**src/rtl/ptp_pdelay_resp.sv**
```systemverilog
// 802.1AS peer-delay responder: answers each Pdelay_Req with a Pdelay_Resp and then a Follow_Up
// that carries the Resp egress timestamp. Optional one-entry request buffer: PDELAY_RESP_PENDING_BUF_EN.
module ptp_pdelay_resp #(
   parameter int unsigned TS_TIMEOUT_CYC = 250000,
   parameter int unsigned TO_CNT_W       = 18
) (
   input  logic        i_clk,
   input  logic        i_rst,
   input  logic        i_req_valid,
   input  logic [15:0] i_req_seqid,
   input  logic [79:0] i_req_port_id,
   input  logic [79:0] i_req_rx_ts,
   output logic        o_tx_valid,
   input  logic        i_tx_ready,
   output logic [3:0]  o_tx_msg_type,
   output logic [15:0] o_tx_seqid,
   output logic [79:0] o_tx_req_port_id,
   output logic [79:0] o_tx_timestamp,
   input  logic [79:0] i_egress_ts,
   input  logic        i_egress_ts_valid,
   output logic        o_busy,
   output logic        o_ts_timeout,
   output logic [15:0] o_drop_cnt
);

   localparam logic [1:0] IDLE      = 2'd0;
   localparam logic [1:0] SEND_RESP = 2'd1;
   localparam logic [1:0] WAIT_TS   = 2'd2;
   localparam logic [1:0] SEND_FUP  = 2'd3;

   localparam logic [TO_CNT_W-1:0] TO_LAST = TO_CNT_W'(TS_TIMEOUT_CYC - 1);

   logic [1:0]          state_q, state_d;
   logic [15:0]         seqid_q, seqid_d;
   logic [79:0]         port_q, port_d;
   logic [79:0]         rx_ts_q, rx_ts_d;
   logic [79:0]         eg_ts_q, eg_ts_d;
   logic [TO_CNT_W-1:0] to_cnt_q, to_cnt_d;
   logic [15:0]         drop_q, drop_d;
   logic                timeout_q, timeout_d;
   logic                busy_req, fup_done, to_hit;

`ifdef PDELAY_RESP_PENDING_BUF_EN
   logic                pend_vld_q, pend_vld_d;
   logic [15:0]         pend_seqid_q, pend_seqid_d;
   logic [79:0]         pend_port_q, pend_port_d;
   logic [79:0]         pend_ts_q, pend_ts_d;
`endif

   assign busy_req = i_req_valid && (state_q != IDLE);
   assign fup_done = (state_q == SEND_FUP) && i_tx_ready;
   // A timestamp arriving on the final count still wins over the timeout.
   assign to_hit   = (state_q == WAIT_TS) && !i_egress_ts_valid && (to_cnt_q == TO_LAST);

   always_comb begin
      state_d   = state_q;
      seqid_d   = seqid_q;
      port_d    = port_q;
      rx_ts_d   = rx_ts_q;
      eg_ts_d   = eg_ts_q;
      to_cnt_d  = to_cnt_q;
      drop_d    = drop_q;
      timeout_d = 1'b0;
`ifdef PDELAY_RESP_PENDING_BUF_EN
      pend_vld_d   = pend_vld_q;
      pend_seqid_d = pend_seqid_q;
      pend_port_d  = pend_port_q;
      pend_ts_d    = pend_ts_q;
`endif

      case (state_q)
         IDLE: begin
            if (i_req_valid) begin
               seqid_d = i_req_seqid;
               port_d  = i_req_port_id;
               rx_ts_d = i_req_rx_ts;
               state_d = SEND_RESP;
            end
         end
         SEND_RESP: begin
            if (i_tx_ready) begin
               to_cnt_d = '0;
               state_d  = WAIT_TS;
            end
         end
         WAIT_TS: begin
            if (i_egress_ts_valid) begin
               eg_ts_d = i_egress_ts;
               state_d = SEND_FUP;
            end else if (to_hit) begin
               timeout_d = 1'b1;
               state_d   = IDLE;
            end else begin
               to_cnt_d = to_cnt_q + TO_CNT_W'(1);
            end
         end
         SEND_FUP: begin
            if (i_tx_ready) begin
               state_d = IDLE;
            end
         end
         default: state_d = IDLE;
      endcase

`ifdef PDELAY_RESP_PENDING_BUF_EN
      // On the way back to IDLE a waiting request (buffered, or arriving right now) starts the next exchange.
      if (fup_done || to_hit) begin
         if (pend_vld_q) begin
            seqid_d = pend_seqid_q;
            port_d  = pend_port_q;
            rx_ts_d = pend_ts_q;
            state_d = SEND_RESP;
            if (i_req_valid) begin
               pend_seqid_d = i_req_seqid;
               pend_port_d  = i_req_port_id;
               pend_ts_d    = i_req_rx_ts;
            end else begin
               pend_vld_d = 1'b0;
            end
         end else if (i_req_valid) begin
            seqid_d = i_req_seqid;
            port_d  = i_req_port_id;
            rx_ts_d = i_req_rx_ts;
            state_d = SEND_RESP;
         end
      end else if (busy_req) begin
         pend_vld_d   = 1'b1;
         pend_seqid_d = i_req_seqid;
         pend_port_d  = i_req_port_id;
         pend_ts_d    = i_req_rx_ts;
         if (pend_vld_q && (drop_q != 16'hFFFF)) begin
            drop_d = drop_q + 16'd1;
         end
      end
`else
      if (busy_req && (drop_q != 16'hFFFF)) begin
         drop_d = drop_q + 16'd1;
      end
`endif
   end

   always_ff @(posedge i_clk or posedge i_rst) begin
      if (i_rst) begin
         state_q   <= IDLE;
         seqid_q   <= '0;
         port_q    <= '0;
         rx_ts_q   <= '0;
         eg_ts_q   <= '0;
         to_cnt_q  <= '0;
         drop_q    <= '0;
         timeout_q <= 1'b0;
      end else begin
         state_q   <= state_d;
         seqid_q   <= seqid_d;
         port_q    <= port_d;
         rx_ts_q   <= rx_ts_d;
         eg_ts_q   <= eg_ts_d;
         to_cnt_q  <= to_cnt_d;
         drop_q    <= drop_d;
         timeout_q <= timeout_d;
      end
   end

`ifdef PDELAY_RESP_PENDING_BUF_EN
   always_ff @(posedge i_clk or posedge i_rst) begin
      if (i_rst) begin
         pend_vld_q   <= 1'b0;
         pend_seqid_q <= '0;
         pend_port_q  <= '0;
         pend_ts_q    <= '0;
      end else begin
         pend_vld_q   <= pend_vld_d;
         pend_seqid_q <= pend_seqid_d;
         pend_port_q  <= pend_port_d;
         pend_ts_q    <= pend_ts_d;
      end
   end
`endif

   // Transmit fields are decoded from registered state only, so they cannot change while valid waits for ready.
   assign o_tx_valid       = (state_q == SEND_RESP) || (state_q == SEND_FUP);
   assign o_tx_msg_type    = (state_q == SEND_RESP) ? 4'h3 :
                             (state_q == SEND_FUP)  ? 4'hA : 4'h0;
   assign o_tx_seqid       = o_tx_valid ? seqid_q : 16'h0;
   assign o_tx_req_port_id = o_tx_valid ? port_q : 80'h0;
   assign o_tx_timestamp   = (state_q == SEND_RESP) ? rx_ts_q :
                             (state_q == SEND_FUP)  ? eg_ts_q : 80'h0;
   assign o_busy           = (state_q != IDLE);
   assign o_ts_timeout     = timeout_q;
   assign o_drop_cnt       = drop_q;

endmodule

```
**config.mk**
```make
export PLATFORM = ihp-sg13g2
export DESIGN_NAME = ptp_pdelay_resp
export DESIGN_NICKNAME = d
export VERILOG_FILES = /design/src/rtl/ptp_pdelay_resp.sv
export SDC_FILE = /design/constraint.sdc
export NUM_CORES = 1
export LEC_CHECK = 0
export BUFFER_PORTS_ARGS = -buffer_cell sg13g2_buf_2
export CORE_ASPECT_RATIO = 0.8
export CORE_MARGIN = 25
export CORE_UTILIZATION = 52
export CTS_BUF_LIST = sg13g2_buf_16
export CTS_CLUSTER_DIAMETER = 40
export DETAILED_ROUTE_END_ITERATION = 8
export GPL_TIMING_DRIVEN = 0
export PLACE_DENSITY_LB_ADDON = 0.3
export SLEW_MARGIN = 15
export SYNTH_ARGS = -nofsm -noshare
export SYNTH_HDL_FRONTEND = slang
export SYNTH_SLANG_ARGS = --single-unit
```
**constraint.sdc**
```tcl
create_clock -name i_clk -period 9 [get_ports i_clk]
set_input_delay 1.8 -clock i_clk [delete_from_list [all_inputs] [get_ports i_clk]]
set_output_delay 1.8 -clock i_clk [all_outputs]
set_load 0.01 [all_outputs]
```
==> results of run 1 <==
worst register-to-register path: cells and delay by family, from the launching register on:
family,cells,stage delay [ns]
buf+inv,7,1.25
flops,1,0.24
mux,1,0.22
simple gates,2,0.16
Yosys cell counts (4+ instances only):
master      n
nor2_1     24
a21oi_1    13
nand2_1     7
o21ai_1     5
buf_8       6
xnor2_1     6
nand4_1    10
dfrbpq_1  293
and4_1      4
and2_1    189
inv_1      14
buf_4      28
nand2b_1    6
mux2_1    346
nor4_2      4
buf_1      24
buf_2      17
or2_1       4
nor3_1      9
nand3_1    13
worst max-delay path by stage:
stage	start	endpoint	slack [ns]	cells past startpoint
3_3_place_gp	i_rst	eg_ts_q[2]	0.07	2
4_1_cts	state_q[0]	o_tx_timestamp[26]	4.91	9
6_report	state_q[0]	o_tx_timestamp[25]	5.05	9
3_5_place_dp	state_q[0]	o_tx_timestamp[26]	5.22	9
5_1_grt	state_q[0]	o_tx_timestamp[26]	4.80	9
2_1_floorplan	i_rst	eg_ts_q[0]	2.05	1
cells by family after synthesis:
kind of cell,share of synthesized area
compound gates,0.00891
xor+xnor,0.00471
buf+inv,0.0386
flops,0.582
mux,0.255
other cells,0.000294
simple gates,0.110
report_power, final:
group / total, mW / switching (mW) / internal (mW)
logic: 1.79 / 0.772 / 1.02
clock network: 1.58 / 0.479 / 1.10
registers: 2.80 / 0.207 / 2.59
layout make-up:
type | count | area [sq um] | area share
sequential | 293 | 14400 | 0.437
multi-input combinational | 665 | 9330 | 0.284
timing repair buffer | 564 | 4920 | 0.150
clock buffer | 67 | 3040 | 0.0925
buffer | 75 | 876 | 0.0267
clock inverter | 32 | 250 | 0.00762
inverter | 14 | 76.2 | 0.00232
tie | 1 | 7.26 | 0.000221
flip-flops by register name (all words and copies together), names as in the netlist:
signal        cells
o_ts_timeout      1
rx_ts_q          80
to_cnt_q         18
state_q           2
seqid_q          16
eg_ts_q          80
o_drop_cnt       16
port_q           80
layer usage:
layer | GRT usage | vias to the layer above | part of all wire
Metal1 | - | 5153 | -
Metal2 | 0.271 | 4827 | 0.51
Metal3 | 0.193 | 127 | 0.47
Metal4 | 0.00226 | 0 | 0.016
Metal5 | 0 | - | 0
==> run metrics, run 1 <==
Final Cycle Share 0.439; post-CTS setup buffers 0; Post-Syn Nets 1309; CP Capture Type primary output; Metal3 wire length 30.4 mm; die area 0.0718 sq mm; total gr overflow 0; Hold Crit Start o_drop_cnt[5]; Endpoint, Worst Hold o_drop_cnt[5]; DRC Markers 0; Max-cap violations 0; min Tclk post-route just under 4 ns; sequential-to-total area share from yosys stat 0.582; pwr/cell area around 190 mW/mm^2; drt first pass iters 4; cells after synthesis 1048; worst hold slack 0.311 ns; Crit path max-delay family buffers and inverters; number of vias per cell 5.91; first-pass GRT wire length 91.4 mm; WL Metal2 32.7 mm; n_taps 0; WL Metal4 between 1 and 1.5 mm; pins over their fanout limit 0; Final Power 6.17 mW; CP required 7.20 ns; worst-path cell chain buf_8 > buf_8 > buf_1 > buf_1 > buf_1 > buf_1 > buf_1 > and2_1 > buf_2; RSZ-0062 raised after global routing no; cell mode on critical path buf_1; Worst setup SP type flip-flop; Routed Antenna Nets 0; FF-to-FF setup slack around 7.0 ns; vias in the first global route 11200; commonest non-fill, non-tap cells in the layout buf_2 (473), mux2_1 (346), dfrbpq_1 (293), and2_1 (189), buf_1 (132); ANT cells 0; Fillers between 2000 and 2500; CTS tree done; initial DRC count slightly below 500; R2R Path Start state_q[0]; Post-DP HPWL 52.1 mm; fin nets about 1900; row count 51; Ports between 400 and 500; reg2reg path depth 10; Clock Latency Late Sink 0.27 ns; WL/cell around 37 um; final std cells w/o fill 1711; Rel. slew slack 0.867; CP max stage cell buf_1; DP Cell Count 1612; leakage 1180 nW; Netlist cell types 33; most common cell after layout, fill and taps aside buf_2; GR Util All Layers 0.115; post-synth top area share 0.582; Initial Util 0.526; Hold Fails Final Rpt 0; CP Class reg -> out; highest cell delay on the worst timing path 0.31 ns; Yosys reg bits 293; worst hold path depth 2; RR Endpoint eg_ts_q[43]; Area Overhead vs Synth 33.3%; initial antenna violation count 0; Yosys warning count 1; post-synthesis instance area 0.0246 sq mm; Resize count post-CTS 0; Layout Skew 0.00848 ns; Core Util, Final 0.702; Slew @ Worst Pin ~0.33 ns; CTS Hold Buffers Added 0; clk buf depth 3; largest net degree at the start of global routing 9; share of cells above drive strength 1 0.352; setup TNS 0 ns; die height 245 um; final number of setup-violating endpoints 0; peak supply drop 2400 uV; RePlAce Congestion around 0.63; ranking of synthesized cells by area dfrbpq_1 (58%), mux2_1 (25%), and2_1 (7.0%); cell taking the most area after synthesis dfrbpq_1; Hold WC Path Type reg -> reg; Final Cell Area 0.0329 sq mm; worst path buffer plus inverter count 8; status finished, final reports clean; achievable clock frequency approximately 250 MHz; die width 293 um; Final Max Tran Viols 0; clk root buf buf_16; Sink Count 293; vias 10100; Avg Inst Size Synth 23.5 sq um; worst slack, placed roughly 5.2 ns; Critical Path Fanout Max 8; area of the core between 0.04 and 0.05 sq mm; clock transition at the registers of the reported paths 0.02 ns; most used flip-flop cell after synthesis dfrbpq_1; final wirelength 64.1 mm; port buffer count 456; Placed Area 0.0296 sq mm; Final Worst Setup Slack approximately 5 ns; CP Data Arrival Time 2.15 ns; H-tree levels 3; total CTS buffers 59
Note: power is estimated with default switching activity, not from simulation.
==> run 2: changes to the inputs <==
--- a/config.mk
+++ b/config.mk
@@ -8,7 +8,7 @@
 export BUFFER_PORTS_ARGS = -buffer_cell sg13g2_buf_2
 export CORE_ASPECT_RATIO = 0.8
 export CORE_MARGIN = 25
-export CORE_UTILIZATION = 52
+export CORE_UTILIZATION = 47
 export CTS_BUF_LIST = sg13g2_buf_16
 export CTS_CLUSTER_DIAMETER = 40
 export DETAILED_ROUTE_END_ITERATION = 8
==> constraint.sdc (replaced) <==
create_clock -name i_clk -period 3.25 [get_ports i_clk]
set_input_delay 0.65 -clock i_clk [delete_from_list [all_inputs] [get_ports i_clk]]
set_output_delay 0.65 -clock i_clk [all_outputs]
set_load 0.01 [all_outputs]
==> run metrics, run 2 (synthesis results as in run 1) <==
status finished, final reports clean; Metal4 usage 0.00317; leakage 1430 nW; Worst setup SP type flip-flop; Clock Latency Late Sink 0.28 ns; n_taps 0; Final Cell Area 0.0330 sq mm; global routing usage on Metal3 0.180; H-tree levels 3; Initial Util 0.482; die width about 300 um; Multi-input gate area 0.00933 sq mm; most common cell after layout, fill and taps aside buf_2; Ports 460; Final Max Tran Viols 0; Hold Fails Final Rpt 0; Post-DP HPWL 52.5 mm; CTS Hold Buffers Added 0; die height approximately 250 um; most crowded layer after global routing Metal2; worst hold slack 0.304 ns; Slew @ Worst Pin 0.343 ns; vias in the first global route roughly 11000; DRC Markers 0; fin nets 1939; Placed Area 0.0296 sq mm; Final Cycle Share 0.883; CP Capture Type primary output; Critical Path Fanout Max 8; area of the core 0.0512 sq mm; peak supply drop between 6000 and 7000 uV; Fillers 2402; CP Class reg -> out; GR Util All Layers 0.105; CP required 2.60 ns; drt first pass iters 5; final number of setup-violating endpoints 0; ANT cells 0; CTS tree done; CP max stage cell buf_1; first-pass GRT wire length 91.5 mm; Max-cap violations 0; Routed Antenna Nets 0; setup TNS 0 ns; largest net degree at the start of global routing 9; total gr overflow 0; achievable clock frequency 348 MHz; Hold WC Path Type reg -> reg; WL/cell 37.6 um; Resize count post-CTS 0; clock transition at the registers of the reported paths around 0.020 ns; RePlAce Congestion 0.630; pins over their fanout limit 0; Sink Count 293; post-CTS setup buffers 0; Crit path max-delay family buffers and inverters; vias 10100; Reg area roughly 0.014 sq mm; row count 53; worst-path cell chain buf_8 > buf_8 > buf_1 > buf_1 > buf_1 > buf_1 > buf_1 > and2_1 > buf_2; Rel. slew slack 0.863; grt Metal2 use 0.242; number of vias per cell approximately 6; Largest regs eg_ts_q x80, port_q x80, rx_ts_q x80; port buffer count approximately 460; worst path buffer plus inverter count 8; initial antenna violation count 0; highest cell delay on the worst timing path about 0.31 ns; total CTS buffers 62; initial DRC count 497; Layout Skew 0.0100 ns; CP Data Arrival Time 2.22 ns; die area slightly below 0.08 sq mm; cell mode on critical path buf_1; Area Overhead vs Synth 33.9%; clk root buf buf_16; share of cells above drive strength 1 0.355; min Tclk post-route 2.87 ns; clk buf depth 3; RSZ-0062 raised after global routing no; final wirelength 64.6 mm; commonest non-fill, non-tap cells in the layout buf_2 (473), mux2_1 (346), dfrbpq_1 (293), and2_1 (189), buf_1 (134); pwr/cell area about 520 mW/mm^2
==> run 2: cell count changes in the layout (fill, tap and decap cells not counted) <==
cell	previous run	this run
inv_4	11	14
inv_2	9	11
buf_16	67	69
buf_1	132	134
inv_1	26	25
==> run 2: path summary, 6_finish.rpt <==
check                                      to  slack [ns]            from  cells past startpoint
max                        o_tx_timestamp[21]        0.38      state_q[0]                      9
min                            o_drop_cnt[10]        0.30  o_drop_cnt[10]                      1
max reg2reg                        eg_ts_q[2]        1.32      state_q[0]                     10
min reg2reg                    o_drop_cnt[10]        0.30  o_drop_cnt[10]                      1
max in group asynchronous         eg_ts_q[27]        1.51           i_rst                      6
min in group asynchronous          port_q[76]        0.97           i_rst                      4
==> run 2: cell type report <==
| cell class | count | area share |
|---|---|---|
| inverters | 14 | 0.00247 |
| clock buffers | 69 | 0.0948 |
| repair buffers | 566 | 0.150 |
| flip-flops and latches | 293 | 0.435 |
| multi-input cells | 665 | 0.283 |
| plain buffers | 75 | 0.0266 |
| clock inverters | 36 | 0.00869 |
| tie cells | 1 | 0.000220 |
==> run 2: through the flow <==
| step | power, mW | std cells | util | setup slack (ns) |
|---|---|---|---|---|
| 6_report | 17.2 | 1719 | 0.645 | 0.381 |
| 5_1_grt | 17.9 | 1719 | 0.645 | 0.129 |
| 4_1_cts | 17.3 | 1719 | 0.645 | 0.246 |
| 3_5_place_dp | 12.7 | 1614 | 0.578 | 0.555 |
| 3_3_place_gp | 12.5 | 1504 | 0.563 | 0.447 |
| 2_1_floorplan | 10.7 | 1048 | - | 1.11 |
==> run 2: routing by layer <==
layer / part of all wire / wire length, um / up-vias
Metal3: 0.48 / 31000 / 146
Metal1: - / - / 5169
Metal4: 0.019 / 1220 / 0
Metal5: 0 / 0 / -
Metal2: 0.50 / 32400 / 4781
==> run 2: worst reg2reg max path: cells and delay by family, from the launching register on <==
kind,cells,stage delay [ns]
mux,1,0.23
flops,1,0.23
simple gates,2,0.14
buf+inv,7,1.22
==> run 2: report_power, final <==
part,switching [mW],total (mW),internal [mW]
registers,0.563,7.74,7.18
clock network,1.37,4.51,3.14
logic,2.12,4.96,2.83
total,4.05,17.2,13.2
==> run 3: changes to the inputs <==
--- a/config.mk
+++ b/config.mk
@@ -13,7 +13,7 @@
 export CTS_CLUSTER_DIAMETER = 40
 export DETAILED_ROUTE_END_ITERATION = 8
 export GPL_TIMING_DRIVEN = 0
-export PLACE_DENSITY_LB_ADDON = 0.3
+export PLACE_DENSITY = 0.78
 export SLEW_MARGIN = 15
 export SYNTH_ARGS = -nofsm -noshare
 export SYNTH_HDL_FRONTEND = slang
==> run metrics, run 3 (synthesis results as in run 1) <==
Final Max Tran Viols 0; vias in the first global route 11200; Initial Util 0.482; drt first pass iters 4; setup TNS 0 ns; WL Metal2 32.8 mm; area of the core 0.0512 sq mm; n_taps 0; Layout Skew 0.00748 ns; Clock Latency Late Sink ~0.28 ns; clk buf depth 3; cell mode on critical path buf_1; total CTS buffers 64; H-tree levels 3; CP Data Arrival Time roughly 2.1 ns; clk root buf buf_16; fin nets around 2000; vias 10200; pwr/cell area 523 mW/mm^2; die height 255 um; DRC Markers 0; Sink Count 293; peak supply drop 10700 uV; CP Depth 9; CTS tree done; WL/cell 37.8 um; Metal3 wire length 31.0 mm; Critical Path Fanout Max 8; worst hold path depth 1; Resize count post-CTS 0; status finished, final reports clean; number of vias per cell between 5 and 6; WL Metal4 1.29 mm; Final Worst Setup Slack 0.506 ns; die width 306 um; worst-path cell chain buf_8 > buf_8 > buf_1 > buf_1 > buf_1 > buf_1 > buf_1 > and2_1 > buf_2; post-CTS setup buffers 0; pins over their fanout limit 0; CP Class reg -> out; GR Util All Layers 0.106; Rel. slew slack 0.872; Hold WC Path Type reg -> reg; achievable clock frequency 364 MHz; CTS Hold Buffers Added 0; share of cells above drive strength 1 0.357; Worst setup SP type flip-flop; most common cell after layout, fill and taps aside buf_2; Largest regs eg_ts_q x80, port_q x80, rx_ts_q x80; largest net degree at the start of global routing 9; worst slack, placed 0.585 ns; Area Overhead vs Synth 34.2%; Final Power 17.3 mW; RSZ-0062 raised after global routing no; die area 0.0780 sq mm; Hold Fails Final Rpt 0; highest cell delay on the worst timing path 0.30 ns; final number of setup-violating endpoints 0; commonest non-fill, non-tap cells in the layout buf_2 (473), mux2_1 (346), dfrbpq_1 (293), and2_1 (189), buf_1 (136); min Tclk post-route 2.74 ns; Post-DP HPWL 53.1 mm; Hold Crit Start o_drop_cnt[10]; clock transition at the registers of the reported paths 0.02 ns; ANT cells 0; Ports 460; CP max stage cell buf_1; R2R Path Start state_q[0]; initial antenna violation count 0; port buffer count between 400 and 500; worst path buffer plus inverter count 8; initial DRC count 519; final wirelength 65.1 mm; CP Capture Type primary output; row count 53; Final Cycle Share 0.844; total gr overflow 0; Crit path max-delay family buffers and inverters; Routed Antenna Nets 0; Max-cap violations 0; reg2reg path depth 10; CP required approximately 2.6 ns; Slew @ Worst Pin 0.321 ns; leakage between 1000 and 1500 nW; first-pass GRT wire length about 90 mm; RePlAce Congestion approximately 0.64; Critical path origin state_q[0]
run 3: layer usage:
layer,track usage,vias to the layer above,part of all wire
Metal3,0.182,155,0.48
Metal2,0.248,4848,0.50
Metal5,0,-,0.000046
Metal4,0.00148,2,0.020
Metal1,-,5177,-
run 3: worst reg2reg max path: cells and delay by family, from the launching register on:
kind / cells / stage delay (ns)
muxes: 1 / 0.23
and+or+nand+nor: 2 / 0.17
DFF: 1 / 0.23
buffers and inverters: 7 / 1.23
run 3: worst paths after layout:
| kind | slack, ns | to |
|---|---|---|
| min in group asynchronous | 0.94 | to_cnt_q[4] |
| hold / removal | 0.30 | o_drop_cnt[10] |
| setup reg to reg | 1.27 | eg_ts_q[41] |
| max in group asynchronous | 1.56 | port_q[40] |
| setup / recovery | 0.51 | o_tx_timestamp[24] |
| hold reg to reg | 0.30 | o_drop_cnt[10] |
run 3: metrics by stage:
stage               area [sq um]  hold WS [ns]  std cells   util
floorplan                  24700         0.284       1048      -
global placement           28800         0.297       1504  0.563
detailed placement         29600         0.296       1616  0.579
CTS                        33100         0.305       1725  0.647
global route               33100         0.319       1725  0.647
finish                     33100         0.304       1725  0.647
run 3: layout make-up:
cell class                      instances  area, sq um
Multi-Input combinational cell        665         9330
Sequential cell                       293        14400
Clock buffer                           69         3130
Tie cell                                1         7.26
Buffer                                 75          876
Timing Repair Buffer                  568         4950
Fill cell                            2339        18100
Inverter                               14         81.6
Clock inverter                         40          350
run 3: report_power, final:
part / switching [mW] / internal, mW
Clock: 1.40 / 3.17
Combinational: 2.15 / 2.83
Sequential: 0.577 / 7.18
Total: 4.12 / 13.2
